[config.mk]
export PLATFORM = asap7
export DESIGN_NAME = bitty_core_param_flat
export DESIGN_NICKNAME = d
export VERILOG_FILES = /design/src/rtl/bitty_core_param_if.sv /design/src/rtl/bitty_core_param.sv /design/src/flat_wrapper.sv
export SDC_FILE = /design/constraint.sdc
export NUM_CORES = 1
export LEC_CHECK = 0
export ABC_AREA = 1
export BUFFER_PORTS_ARGS = -buffer_cell BUFx2_ASAP7_75t_R
export CORE_UTILIZATION = 60
export CORNER = TC
export CTS_CLUSTER_SIZE = 8
export DETAILED_ROUTE_END_ITERATION = 6
export HOLD_SLACK_MARGIN = 2.0
export PLACE_DENSITY = 0.79
export SYNTH_ARGS = -nofsm -noshare
export SYNTH_HDL_FRONTEND = slang
export SYNTH_SLANG_ARGS = --single-unit
[constraint.sdc]
# times in ps, capacitances in fF
create_clock -name clk -period 1010 [get_ports clk]
set_input_delay 202 -clock clk [delete_from_list [all_inputs] [get_ports clk]]
set_output_delay 202 -clock clk [all_outputs]
set_load 1 [all_outputs]
[src/rtl/bitty_core_param_if.sv]
// Bus bundle for the bitty core: start handshake, instruction word,
// debug register read port and completion status.
interface bitty_core_param_if #(
    parameter int WIDTH = 16
);
    logic             run;
    logic [15:0]      instruction;
    logic [2:0]       dbg_sel;
    logic [WIDTH-1:0] dbg_data;
    logic             busy;
    logic             done;
    logic             illegal;
    logic             flag_z;
    logic             flag_c;

    modport master (
        output run, instruction, dbg_sel,
        input  dbg_data, busy, done, illegal, flag_z, flag_c
    );

    modport slave (
        input  run, instruction, dbg_sel,
        output dbg_data, busy, done, illegal, flag_z, flag_c
    );
endinterface

[src/rtl/bitty_core_param.sv]
// Multi-cycle bitty processor core: eight WIDTH-bit registers, a small ALU,
// and a fixed IDLE -> LOADA -> EXEC -> WB sequence per instruction.
module bitty_core_param #(
    parameter int WIDTH = 16,
    parameter int NREGS = 8
) (
    input logic               clk,
    input logic               reset,
    bitty_core_param_if.slave bus
);

    generate
        if (NREGS != 8) begin : g_bad_nregs
            $error("bitty_core_param: NREGS must be exactly 8");
        end
        if ((WIDTH < 10) || (WIDTH > 32)) begin : g_bad_width
            $error("bitty_core_param: WIDTH must lie in 10..32");
        end
    endgenerate

    typedef enum logic [1:0] {
        IDLE  = 2'd0,
        LOADA = 2'd1,
        EXEC  = 2'd2,
        WB    = 2'd3
    } state_t;

    state_t           r_state;
    logic [15:0]      r_instr;
    logic [WIDTH-1:0] r_regs [NREGS];
    logic [WIDTH-1:0] r_a;
    logic [WIDTH-1:0] r_b;
    logic [WIDTH-1:0] r_c;
    logic             r_carry;
    logic             r_busy;
    logic             r_done;
    logic             r_illegal;
    logic             r_flag_z;
    logic             r_flag_c;

    logic [2:0]       w_rx;
    logic [2:0]       w_ry;
    logic [1:0]       w_fmt;
    logic [3:0]       w_op;
    logic             w_illegal;
    logic [WIDTH-1:0] w_b_src;
    logic [WIDTH-1:0] w_imm10;
    logic [WIDTH:0]   w_sum;
    logic [WIDTH-1:0] w_alu;
    logic             w_alu_carry;

    assign w_rx      = r_instr[15:13];
    assign w_ry      = r_instr[12:10];
    assign w_fmt     = r_instr[1:0];
    assign w_op      = (w_fmt == 2'b00) ? r_instr[5:2] : {1'b0, r_instr[4:2]};
    assign w_illegal = (w_fmt == 2'b11) || ((w_fmt == 2'b00) && (r_instr[5:2] > 4'd8));
    assign w_b_src   = (w_fmt == 2'b00) ? r_regs[w_ry] : WIDTH'(r_instr[12:5]);
    assign w_imm10   = WIDTH'(r_instr[12:3]);
    assign w_sum     = {1'b0, r_a} + {1'b0, r_b};

    // Shift distances of WIDTH or more clear the result rather than wrapping.
    always_comb begin
        w_alu       = '0;
        w_alu_carry = 1'b0;
        case (w_op)
            4'd0: begin
                w_alu       = w_sum[WIDTH-1:0];
                w_alu_carry = w_sum[WIDTH];
            end
            4'd1: begin
                w_alu       = r_a - r_b;
                w_alu_carry = (r_a >= r_b);
            end
            4'd2: w_alu = r_a & r_b;
            4'd3: w_alu = r_a | r_b;
            4'd4: w_alu = r_a ^ r_b;
            4'd5: w_alu = ~r_a;
            4'd6: w_alu = (32'(r_b) >= WIDTH) ? '0 : (r_a << r_b);
            4'd7: w_alu = (32'(r_b) >= WIDTH) ? '0 : (r_a >> r_b);
            4'd8: w_alu = r_b;
            default: w_alu = '0;
        endcase
    end

    // Writeback lands on the edge leaving WB; the following cycle is the
    // done cycle, still busy, and run is only sampled once it has passed.
    always_ff @(posedge clk or negedge reset) begin
        if (!reset) begin
            r_state   <= IDLE;
            r_instr   <= '0;
            r_a       <= '0;
            r_b       <= '0;
            r_c       <= '0;
            r_carry   <= 1'b0;
            r_busy    <= 1'b0;
            r_done    <= 1'b0;
            r_illegal <= 1'b0;
            r_flag_z  <= 1'b0;
            r_flag_c  <= 1'b0;
            for (int i = 0; i < NREGS; i++) begin
                r_regs[i] <= '0;
            end
        end else begin
            case (r_state)
                IDLE: begin
                    if (r_done) begin
                        r_done    <= 1'b0;
                        r_illegal <= 1'b0;
                        r_busy    <= 1'b0;
                    end else if (bus.run) begin
                        r_instr <= bus.instruction;
                        r_busy  <= 1'b1;
                        r_state <= LOADA;
                    end
                end
                LOADA: begin
                    r_a     <= r_regs[w_rx];
                    r_b     <= w_b_src;
                    r_state <= EXEC;
                end
                EXEC: begin
                    r_c     <= (w_fmt == 2'b10) ? w_imm10 : w_alu;
                    r_carry <= w_alu_carry;
                    r_state <= WB;
                end
                WB: begin
                    if (!w_illegal) begin
                        r_regs[w_rx] <= r_c;
                        if (w_fmt != 2'b10) begin
                            r_flag_z <= (r_c == '0);
                            r_flag_c <= r_carry;
                        end
                    end
                    r_done    <= 1'b1;
                    r_illegal <= w_illegal;
                    r_state   <= IDLE;
                end
                default: r_state <= IDLE;
            endcase
        end
    end

    assign bus.dbg_data = r_regs[bus.dbg_sel];
    assign bus.busy     = r_busy;
    assign bus.done     = r_done;
    assign bus.illegal  = r_illegal;
    assign bus.flag_z   = r_flag_z;
    assign bus.flag_c   = r_flag_c;

endmodule

[src/flat_wrapper.sv]
// flat-port wrapper written by rule: the top's interface ports become plain ports
module bitty_core_param_flat 
#(
    parameter int WIDTH = 16,
    parameter int NREGS = 8
)
  (clk, reset, bus_run, bus_instruction, bus_dbg_sel, bus_dbg_data, bus_busy, bus_done, bus_illegal, bus_flag_z, bus_flag_c);
  bitty_core_param_if #(.WIDTH(WIDTH)) bus_i ();
  input logic clk;
  input logic reset;
  input wire logic [$bits(bus_i.run)-1:0] bus_run;
  input wire logic [$bits(bus_i.instruction)-1:0] bus_instruction;
  input wire logic [$bits(bus_i.dbg_sel)-1:0] bus_dbg_sel;
  output wire logic [$bits(bus_i.dbg_data)-1:0] bus_dbg_data;
  output wire logic [$bits(bus_i.busy)-1:0] bus_busy;
  output wire logic [$bits(bus_i.done)-1:0] bus_done;
  output wire logic [$bits(bus_i.illegal)-1:0] bus_illegal;
  output wire logic [$bits(bus_i.flag_z)-1:0] bus_flag_z;
  output wire logic [$bits(bus_i.flag_c)-1:0] bus_flag_c;
  assign bus_i.run = bus_run;
  assign bus_i.instruction = bus_instruction;
  assign bus_i.dbg_sel = bus_dbg_sel;
  assign bus_dbg_data = bus_i.dbg_data;
  assign bus_busy = bus_i.busy;
  assign bus_done = bus_i.done;
  assign bus_illegal = bus_i.illegal;
  assign bus_flag_z = bus_i.flag_z;
  assign bus_flag_c = bus_i.flag_c;
  bitty_core_param #(.WIDTH(WIDTH), .NREGS(NREGS)) u_core (.clk(clk), .reset(reset), .bus(bus_i));
endmodule
# After elaboration in Yosys (flattened, before gate mapping)
# Index checks and enable logic that the tools add are counted.
[word_totals]
reg_bits = 200
in_bits = 22
[classes]
add_sub_neg = 2
magnitude_cmp = 7
eq_ne = 17
n_shift = 2
mux = 27
bitwise_logic = 9
reduce_logical = 15
[ops]
columns = ["cell", "count"]
rows = [
  ["2-to-1 mux 16 bit", 11],
  ["binary-select mux 16 bit (select 3 bit)", 3],
  ["case mux 16 bit (9 select lines)", 1],
  ["bitwise mux 128 bit", 1],
  ["demux 16 bit (select 3 bit)", 1],
  ["adder 16 x 16 -> 17 bit", 1],
  ["bitwise AND 16 bit", 1],
  ["== test 4 x 3 -> 1 bit (second input constant)", 4],
  [">= comparator 16 bit", 1],
  [">= comparator 16 x 5 -> 1 bit (second input constant)", 1],
  ["zero test 16 bit", 1],
  ["NOT 16 bit", 1],
  ["bitwise OR 16 bit", 1],
  ["left shift 16 x 16 -> 16 bit", 1],
  ["right shift 16 x 16 -> 16 bit", 1],
  ["subtractor 16 bit", 1],
  ["bitwise XOR 16 bit", 1],
  [">= comparator 4 bit (second input constant)", 3],
  ["NOT 3 -> 4 bit", 3],
  ["== test 2 bit (second input constant)", 4],
  ["== test 4 x 2 -> 1 bit (second input constant)", 2],
  ["case mux 2 bit (4 select lines)", 1],
  ["AND reduction 2 bit", 4],
  ["inequality test 2 bit (second input constant)", 3],
  ["other kinds (17)", 27],
]

# Logic depth before layout (Yosys ltp)
# Gate-level depths: netlist of run 1.
[logic_depth]
ltp_word = 6
depth_mapped = 16

# Worst setup path after synthesis of run 1
# No wires, ideal clock.
[synth_path]
kind = "input-to-output"
startpoint = "input port bus_dbg_sel[0]"
endpoint = "output port bus_dbg_data[6]"
t_arrival_ps = 340.7
required_time_ps = 808.0
slack_ps = 467.3
stages = 6
cell_sequence = "INVx1 -> BUFx2 -> AO21x1 -> AO21x1 -> AO21x1 -> NAND2x1"
[synth_between]
elab_chain_cells = 4
[synth_rtl]
columns = ["item", "line", "source"]
rows = [
  ["start, declared", "flat_wrapper.sv:13", "input wire logic [$bits(bus_i.dbg_sel)-1:0] bus_dbg_sel;"],
  ["NOT 3 -> 4 bit (implied by the code)", "bitty_core_param.sv:143", "assign bus.dbg_data = r_regs[bus.dbg_sel];"],
  ["binary-select mux 16 bit (select 3 bit)", "bitty_core_param.sv:143", ""],
  ["2-to-1 mux 16 bit (implied by the code) (2 in series)", "bitty_core_param.sv:143", ""],
  ["end, declared", "flat_wrapper.sv:14", "output wire logic [$bits(bus_i.dbg_data)-1:0] bus_dbg_data;"],
]
# Every way passes these cells. The select of a mux whose other input is x is not followed.

# Worst setup path in the final report of run 1
[layout_path]
startpoint = "input port bus_dbg_sel[0]"
endpoint = "output port bus_dbg_data[13]"
# The elaborated chain is that of the path after synthesis.

==> results.yml, run 1 <==
run_status:
  status: "complete, no violations"
cells_and_area:
  fin_area_um2: 262
  antennaDiodeCount: 0
  final_cells: 2339
  nets: 2200
  areaGrowthSynthToFinish_pct: 4.43
  fin_util_pct: 63.3
  drive_above_1_share_pct: 14.5
  nFillCells: 2186
  multiInputGateArea_um2: 155
  seq_area_um2: 75.8
hold_path:
  hold_start: "u_core.bus.flag_c"
  hold_end: "u_core.bus.flag_c"
  hold_class: "flop to flop"
  whs_path_depth: 2
drt:
  m2_length_um: 2030
  wl_m4_um: 902
  m3_length_um: 3300
  wl_per_cell_um: 2.72
  ant_nets: 0
  routed.top_layer: "M6"
  drt_iter0_drc: 569
  vias_per_cell: 8.61
  first_pass_iters: 4
  vias: 20100
  routed_wl_um: 6350
  route.detailed.drc: 0
sta:
  max_slew_margin_pct: 8.03
  slew_violations: 0
  rsz0062_at_grt: "false"
  setup_slack_ps: 217
  worstMarginPinSlew_ps: 294
  hold_viol_final: 0
  skew_ps: 7.27
  whs_ps: 69.9
  min_period_ps: 793
  max_freq_mhz: 1260
  setup_violations: 0
  tns_ps: 0
  fin_crit_sh_pct: 78.5
clock_tree:
  h-tree-depth: 4
  clk_pin_slew_ps: 18
  clkLatencyLatePin_ps: 91
  post-cts-setup-buffers: 0
  clock-sinks: 200
  holdBufCountCts: 0
  ctsResizeCount: 0
  cts_tree: "done"
  ctsRootBufferMaster: "BUFx4"
  cts_buffers: 17
  cts_buffer_depth: 2
global_route:
  first_global_vias: 17400
  groute.usage.overall_pct: 15.0
  grt_pass1_wl_um: 9680
  overflow: 0
  grt_start_max_net_pins: 155
worst_setup_path:
  crit_required_ps: 808
  crit_fanout: 65
  reg2reg_depth: 5
  crit_path_max_incr_delay_ps: 129
  crit_path_cell_trace: "BUFx2 -> BUFx3 -> INVx2 -> AO21x1 -> AO21x1 -> AO21x1 -> NAND2x1 -> BUFx2"
  crit_buf_inv: 4
  cp-start-kind: "primary input"
  cp-end-kind: "primary output"
  crit_slowest_cell: "INVx2"
  r2r_setup_slack_ps: 463
  worstSetupPathType: "primary input to primary output"
  r2r-start: "u_core.r_instr[15]"
  worst_path_dominant_cell_family: "buffers and inverters"
  cpMostUsedCell: "AO21x1"
  cp.arrival_ps: 591
  reg2reg_to: "u_core.r_regs[92]"
power:
  power.leakage_nw: 184
  p_per_area_nw_per_um2: 6890
  ir_drop_uv: 2420
  power_mw: 1.81
synth:
  postSynthAreaPerCell_um2: 0.122
  syn_inst: 2060
  synth_most_common_cell: "AO21x1"
  synthFlopType: "DFFASRHQNx1"
  yosysTopAreaCellShare_pct: 30.2
  ys_ff_latch: 200
  netlist_top_cells_count: "AO21x1 (542), NOR2x1 (251), DFFASRHQNx1 (200)"
  yosys-top-cells-area: "DFFASRHQNx1 (30%), AO21x1 (19%), NOR2x1 (8.8%)"
  yosysTopAreaCell: "DFFASRHQNx1"
  ys_async_sr_fraction_pct: 100
  yosysSeqAreaShare_pct: 30.2
  synth_cell_types: 45
  syn-cell-area_um2: 251
  synth_warnings: 1
floorplan:
  io-pin-count: 43
  die_w_um: 22.4
  dieArea_um2: 504
  core_area_um2: 413
  die_h_um: 22.4
  initial_core_util_pct: 60.7
  num_rows: 75
placed_design:
  place.gp.congestion: 0.621
  place_ws_ps: 237
  hpwl_um: 4460
  place_inst: 2307
  dpl_cell_area_um2: 255
  port_buffers: 42
run:
  cap_viol_max_count: 0
[sequential cells by signal (all words and copies together), names as in the netlist, 2 cells and up]
| register | cells |
|---|---|
| u_core.r_regs | 128 |
| u_core.r_a | 16 |
| u_core.r_b | 16 |
| u_core.r_c | 16 |
| u_core.r_instr | 16 |
| u_core.r_state | 2 |
[routing by layer]
metal,track usage [%],vias up
M7,0,-
M6,0,0
M5,2.41,2
M4,3.56,139
M3,32.3,1851
M2,34.7,11000
M1,-,7133
[worst max-delay path by stage]
stage / startpoint / endpoint / slack [ps] / cells past startpoint
after floorplan: bus_dbg_sel[0] / bus_dbg_data[6] / 467 / 6
after global placement: bus_dbg_sel[0] / bus_dbg_data[10] / 248 / 8
after detailed placement: bus_dbg_sel[0] / bus_dbg_data[10] / 237 / 8
after CTS: bus_dbg_sel[0] / bus_dbg_data[10] / 238 / 8
after global routing: bus_dbg_sel[0] / bus_dbg_data[10] / 207 / 8
final: bus_dbg_sel[0] / bus_dbg_data[13] / 217 / 8
[logic make-up (layout without fill, tap and decap cells)]
kind of cell / Yosys count / in the layout / synth area share (%)
other cells: 1 / 200 / 0.0174
fa+ha+maj: 4 / 4 / 0.268
xor+xnor: 22 / 22 / 1.41
flops: 200 / 200 / 30.2
simple gates: 618 / 618 / 23.9
compound gates: 909 / 909 / 36.4
buf+inv: 306 / 236 / 7.80
[placed cells by master, fill, tap and decap left out, drive strengths merged, types with 34 or more instances in the layout]
| master | instances |
|---|---|
| AND3 | 34 |
| NAND2 | 140 |
| OAI21 | 101 |
| DFFASRHQN | 200 |
| OA21 | 59 |
| AOI21 | 104 |
| OA211 | 40 |
| INV | 154 |
| BUF | 77 |
| AND2 | 37 |
| OR3 | 76 |
| TIEHI | 200 |
| NOR2 | 265 |
| AO21 | 545 |
[worst register-to-register path: cells and delay by family, from the launching register on]
family	cells	stage delay, ps
simple gates	3	288
flops	1	100
compound gates	1	21
buf+inv	1	116
[layout make-up]
| class | count | share of cell area [%] |
|---|---|---|
| clock buffer | 21 | 1.58 |
| inverter | 148 | 2.57 |
| tap | 150 | 1.67 |
| multi-input combinational | 1553 | 59.3 |
| timing repair buffer | 56 | 1.70 |
| tie | 200 | 3.34 |
| clock inverter | 11 | 0.863 |
| sequential | 200 | 29.0 |
[where the power goes]
group	switching, mW	total (mW)	internal, mW
logic	0.663	1.14	0.473
clock network	0.0952	0.187	0.0914
registers	0.161	0.482	0.321
No activity file was read; power rests on OpenSTA's default activity.
==> run 2: changes to the inputs <==
==> constraint.sdc (replaced) <==
# times in ps, capacitances in fF
create_clock -name clk -period 730 [get_ports clk]
set_input_delay 146 -clock clk [delete_from_list [all_inputs] [get_ports clk]]
set_output_delay 146 -clock clk [all_outputs]
set_load 1 [all_outputs]
==> results.yml, run 2 (synthesized netlist as in run 1, its figures left out) <==
drt:
  first_pass_iters: 4
  drt_iter0_drc: 617
  routed_wl_um: 6420
  vias: 20400
  vias_per_cell: 8.67
  route.detailed.drc: 0
  wl_per_cell_um: 2.73
  ant_nets: 0
clock_tree:
  holdBufCountCts: 0
  post-cts-setup-buffers: 0
  cts_buffers: 17
  ctsRootBufferMaster: "BUFx4"
  h-tree-depth: 4
  clkLatencyLatePin_ps: 90
  clock-sinks: 200
  cts_buffer_depth: 2
  clk_pin_slew_ps: 19
  ctsResizeCount: 0
  cts_tree: "done"
global_route:
  overflow: 0
  use_m3_pct: 32.2
  grt_pass1_wl_um: 9680
  groute.usage.overall_pct: 15.1
  top_usage_layer: "M2"
  first_global_vias: 17400
  grtUsagem2_pct: 35.3
  grt_start_max_net_pins: 96
  grtUsagem4_pct: 3.06
power:
  p_per_area_nw_per_um2: 9490
  power.share.combinational_pct: 64.0
  pwr-share-seq_pct: 26.2
  power.leakage_nw: 185
  p_int_mw: 1.21
  ir_drop_uv: 3280
  swShare_pct: 51.3
  clkPwrFrac_pct: 9.8
  power_mw: 2.49
  power.switching_mw: 1.28
floorplan:
  initial_core_util_pct: 60.7
  dieArea_um2: 504
  die_w_um: 22.4
  num_rows: 75
  core_area_um2: 413
  io-pin-count: 43
  die_h_um: 22.4
sta:
  setup_violations: 0
  fin_crit_sh_pct: 75.4
  worstMarginPinSlew_ps: 270
  rsz0062_at_grt: "false"
  slew_violations: 0
  min_period_ps: 550
  tns_ps: 0
  hold_viol_final: 0
  setup_slack_ps: 180
  max_freq_mhz: 1820
  max_slew_margin_pct: 15.8
  skew_ps: 6.57
worst_setup_path:
  crit_path_max_incr_delay_ps: 67
  crit_path_cell_trace: "BUFx2 -> INVx1 -> BUFx3 -> AO21x1 -> AO21x1 -> AO21x1 -> NAND2x1 -> BUFx2"
  cpMostUsedCell: "AO21x1"
  worst_path_dominant_cell_family: "buffers and inverters"
  worstSetupPathType: "primary input to primary output"
  cp-start-kind: "primary input"
  r2r-start: "u_core.r_b[0]"
  crit_buf_inv: 4
  crit_fanout: 33
  crit_slowest_cell: "BUFx2"
  cp-end-kind: "primary output"
  startpoint: "bus_dbg_sel[1]"
  crit_required_ps: 584
  cp.arrival_ps: 404
placed_design:
  place.gp.congestion: 0.636
  hpwl_um: 4510
  dpl_cell_area_um2: 256
  place_ws_ps: 184
  place_inst: 2317
  port_buffers: 42
run_status:
  status: "complete, no violations"
cells_and_area:
  layout_common_cells: "AO21x1 (542), NOR2x1 (251), DFFASRHQNx1 (200), TIEHIx1 (200), INVx1 (130)"
  fin_area_um2: 263
  final_cells: 2349
  final_common_cell: "AO21x1"
  areaGrowthSynthToFinish_pct: 4.71
  largest_register_ffs: 128
  antennaDiodeCount: 0
  top_register: "u_core.r_regs"
  nets: 2210
  drive_above_1_share_pct: 14.9
run:
  cap_viol_max_count: 0
hold_path:
  hold_class: "primary input to async pin"
==> run 2: power by group through the flow <==
stage                     clock (mW)  sequential, mW  combinational [mW]
after floorplan                    0           0.564                1.49
after global placement             0           0.652                1.55
after detailed placement           0           0.653                1.57
after CTS                      0.246           0.646                1.57
after global routing           0.255           0.660                1.65
final                          0.245           0.653                1.59
==> run 2: layout make-up <==
cell class | count | area [um^2]
clock buffers | 17 | 3.37
clock inverters | 15 | 2.86
fillers | 2237 | 151
inverters | 148 | 6.74
multi-input cells | 1553 | 155
flip-flops and latches | 200 | 75.8
well taps | 150 | 4.37
tie cells | 200 | 8.75
repair buffers | 66 | 5.32
==> run 2: stage by stage <==
stage	hold slack, ps	util [%]
after floorplan	67.5	-
after global placement	69.2	62.0
after detailed placement	68.9	62.0
after CTS	66.4	63.5
after global routing	61.9	63.5
final	62.5	63.5
==> run 2: final timing paths <==
path,endpoint,slack (ps),depth (start not counted)
max,bus_dbg_data[11],180,8
min,u_core.r_regs[89],62,1
max reg2reg,u_core.r_c[14],192,15
min reg2reg,u_core.bus.busy,69,2
max in group asynchronous,u_core.r_instr[6],531,2
min in group clk,u_core.bus.busy,69,2
==> run 2: layer usage <==
metal | up-vias | routed length (um) | part of all wire (%)
M1 | 7153 | - | -
M2 | 11000 | 2010 | 31
M3 | 1993 | 3300 | 51
M4 | 171 | 947 | 15
M5 | 2 | 163 | 2.5
M6 | 2 | 0 | 0
M7 | - | 5 | 0.078
==> run 3: changes to the inputs <==
--- a/config.mk
+++ b/config.mk
@@ -5,7 +5,7 @@
 export SDC_FILE = /design/constraint.sdc
 export NUM_CORES = 1
 export LEC_CHECK = 0
-export ABC_AREA = 1
+export ABC_AREA = 0
 export BUFFER_PORTS_ARGS = -buffer_cell BUFx2_ASAP7_75t_R
 export CORE_UTILIZATION = 60
 export CORNER = TC
==> constraint.sdc (replaced) <==
# times in ps, capacitances in fF
create_clock -name clk -period 570 [get_ports clk]
set_input_delay 114 -clock clk [delete_from_list [all_inputs] [get_ports clk]]
set_output_delay 114 -clock clk [all_outputs]
set_load 1 [all_outputs]
==> results.yml, run 3 <==
global_route:
  overflow: 0
  first_global_vias: 17800
  groute.usage.overall_pct: 16.0
  grt_pass1_wl_um: 10100
  grt_start_max_net_pins: 79
floorplan:
  core_area_um2: 411
  io-pin-count: 43
  initial_core_util_pct: 60.4
  num_rows: 75
  die_w_um: 22.3
  die_h_um: 22.3
  dieArea_um2: 499
cells_and_area:
  final_cells: 2273
  multiInputGateArea_um2: 149
  antennaDiodeCount: 0
  nets: 2134
  seq_area_um2: 75.8
  largest_register_ffs: 128
  top_register: "u_core.r_regs"
  final_common_cell: "NAND2x1"
  areaGrowthSynthToFinish_pct: 3.63
  layout_common_cells: "NAND2x1 (246), DFFASRHQNx1 (200), TIEHIx1 (200)"
  drive_above_1_share_pct: 29.2
  nFillCells: 2174
worst_setup_path:
  crit_path_cell_trace: "AND4x1 -> AND5x2 -> AND3x1 -> AND2x2 -> AO21x1 -> AO21x1 -> AO21x1 -> AO221x1 -> AO22x1 -> AO31x2"
  cp-start-kind: "flop"
  cp-end-kind: "flop"
  r2r-start: "u_core.r_b[6]"
  worstSetupPathType: "flop to flop"
  startpoint: "u_core.r_b[6]"
  crit_fanout: 44
  crit_path_max_incr_delay_ps: 99
  crit_required_ps: 641
  cp.arrival_ps: 559
  crit_slowest_cell: "DFFASRHQNx1"
  cpMostUsedCell: "AO21x1"
drt:
  ant_nets: 0
  drt_iter0_drc: 571
  vias_per_cell: 9.11
  wl_per_cell_um: 2.97
  first_pass_iters: 4
  m3_length_um: 3360
  vias: 20700
  wl_m4_um: 1140
  m2_length_um: 2090
  routed_wl_um: 6760
  route.detailed.drc: 0
sta:
  hold_viol_final: 0
  min_period_ps: 488
  rsz0062_at_grt: "false"
  tns_ps: 0
  setup_slack_ps: 81.9
  max_slew_margin_pct: 13.3
  max_freq_mhz: 2050
  worstMarginPinSlew_ps: 277
  slew_violations: 0
  fin_crit_sh_pct: 85.6
  skew_ps: 10.2
  setup_violations: 0
synth:
  synth_most_common_cell: "NAND2x1"
  yosys-top-cells-area: "DFFASRHQNx1 (31%), NAND2x1 (8.7%), OA211x2 (8.0%)"
  synth_cell_types: 50
  yosysTopAreaCellShare_pct: 30.5
  postSynthAreaPerCell_um2: 0.124
  yosysTopAreaCell: "DFFASRHQNx1"
  synth_warnings: 1
  netlist_top_cells_count: "NAND2x1 (246), DFFASRHQNx1 (200), AO21x1 (184)"
  synthFlopType: "DFFASRHQNx1"
  yosysSeqAreaShare_pct: 30.5
  syn_inst: 2003
  ys_ff_latch: 200
  syn-cell-area_um2: 248
  ys_async_sr_fraction_pct: 100
run_status:
  status: "complete, no violations"
placed_design:
  port_buffers: 42
  hpwl_um: 4630
  place_inst: 2241
  place_ws_ps: 95.3
  place.gp.congestion: 0.624
power:
  power.leakage_nw: 181
  p_per_area_nw_per_um2: 14000
  ir_drop_uv: 5370
run:
  cap_viol_max_count: 0
hold_path:
  hold_class: "primary input to async pin"
clock_tree:
  post-cts-setup-buffers: 0
  cts_tree: "done"
  holdBufCountCts: 0
  clock-sinks: 200
  clk_pin_slew_ps: 21
  cts_buffers: 17
  h-tree-depth: 4
  ctsRootBufferMaster: "BUFx4"
  clkLatencyLatePin_ps: 94
  cts_buffer_depth: 2
  ctsResizeCount: 0
-- run 3: where the power goes --
group	internal (mW)	switching (mW)
Clock	0.153	0.166
Sequential	0.687	0.336
Combinational	1.11	1.16
Total	1.95	1.67
-- run 3: worst max-delay path, delay by kind of cell (launching register included) --
family / cells / cell delay, ps
simple gates: 4 / 212
compound gates: 6 / 141
flops: 1 / 99
-- run 3: through the flow --
stage               power [mW]  util (%)  area, um^2  hold slack [ps]
floorplan                 3.02         -         257             54.7
global placement          3.22      61.3         252             56.9
detailed placement        3.25      61.3         252             57.2
CTS                       3.56      62.6         257             30.7
global route              3.70      62.6         257             27.6
finish                    3.61      62.6         257             30.8
-- run 3: final timing paths --
kind                                      end  slack (ps)  cells after the start
min in group clk           u_core.r_instr[15]          41                      2
setup / recovery               u_core.r_c[15]          82                     10
hold / removal                u_core.bus.busy          31                      1
hold reg to reg             u_core.bus.flag_z          57                      1
setup reg to reg               u_core.r_c[15]          82                     10
max in group asynchronous      u_core.r_b[14]         404                      2
-- run 3: final cells by class --
| cell class | count | share of cell area [%] |
|---|---|---|
| Tie cell | 200 | 3.40 |
| Timing Repair Buffer | 81 | 2.69 |
| Multi-Input combinational cell | 1447 | 57.9 |
| Inverter | 163 | 2.78 |
| Sequential cell | 200 | 29.5 |
| Clock inverter | 12 | 0.516 |
| Clock buffer | 20 | 1.52 |
| Tap cell | 150 | 1.70 |
-- run 3: per-layer routing --
| metal | part of all wire (%) | track usage, % |
|---|---|---|
| M6 | 0.030 | 0 |
| M2 | 31 | 37.4 |
| M7 | 0 | 0 |
| M3 | 50 | 32.9 |
| M4 | 17 | 4.39 |
| M5 | 2.4 | 3.26 |
-- run 3: cell families (layout without fill, tap and decap cells) --
logic type,Yosys count,count (layout),synth area share [%]
adders and majority gates,25,25,1.38
xor gates and xnor gates,39,39,2.52
and+or+nand+nor,666,666,24.2
DFF,200,200,30.5
other,1,200,0.0176
buffers and inverters,355,276,9.41
AOI/OAI and AO/OA,717,717,32.0
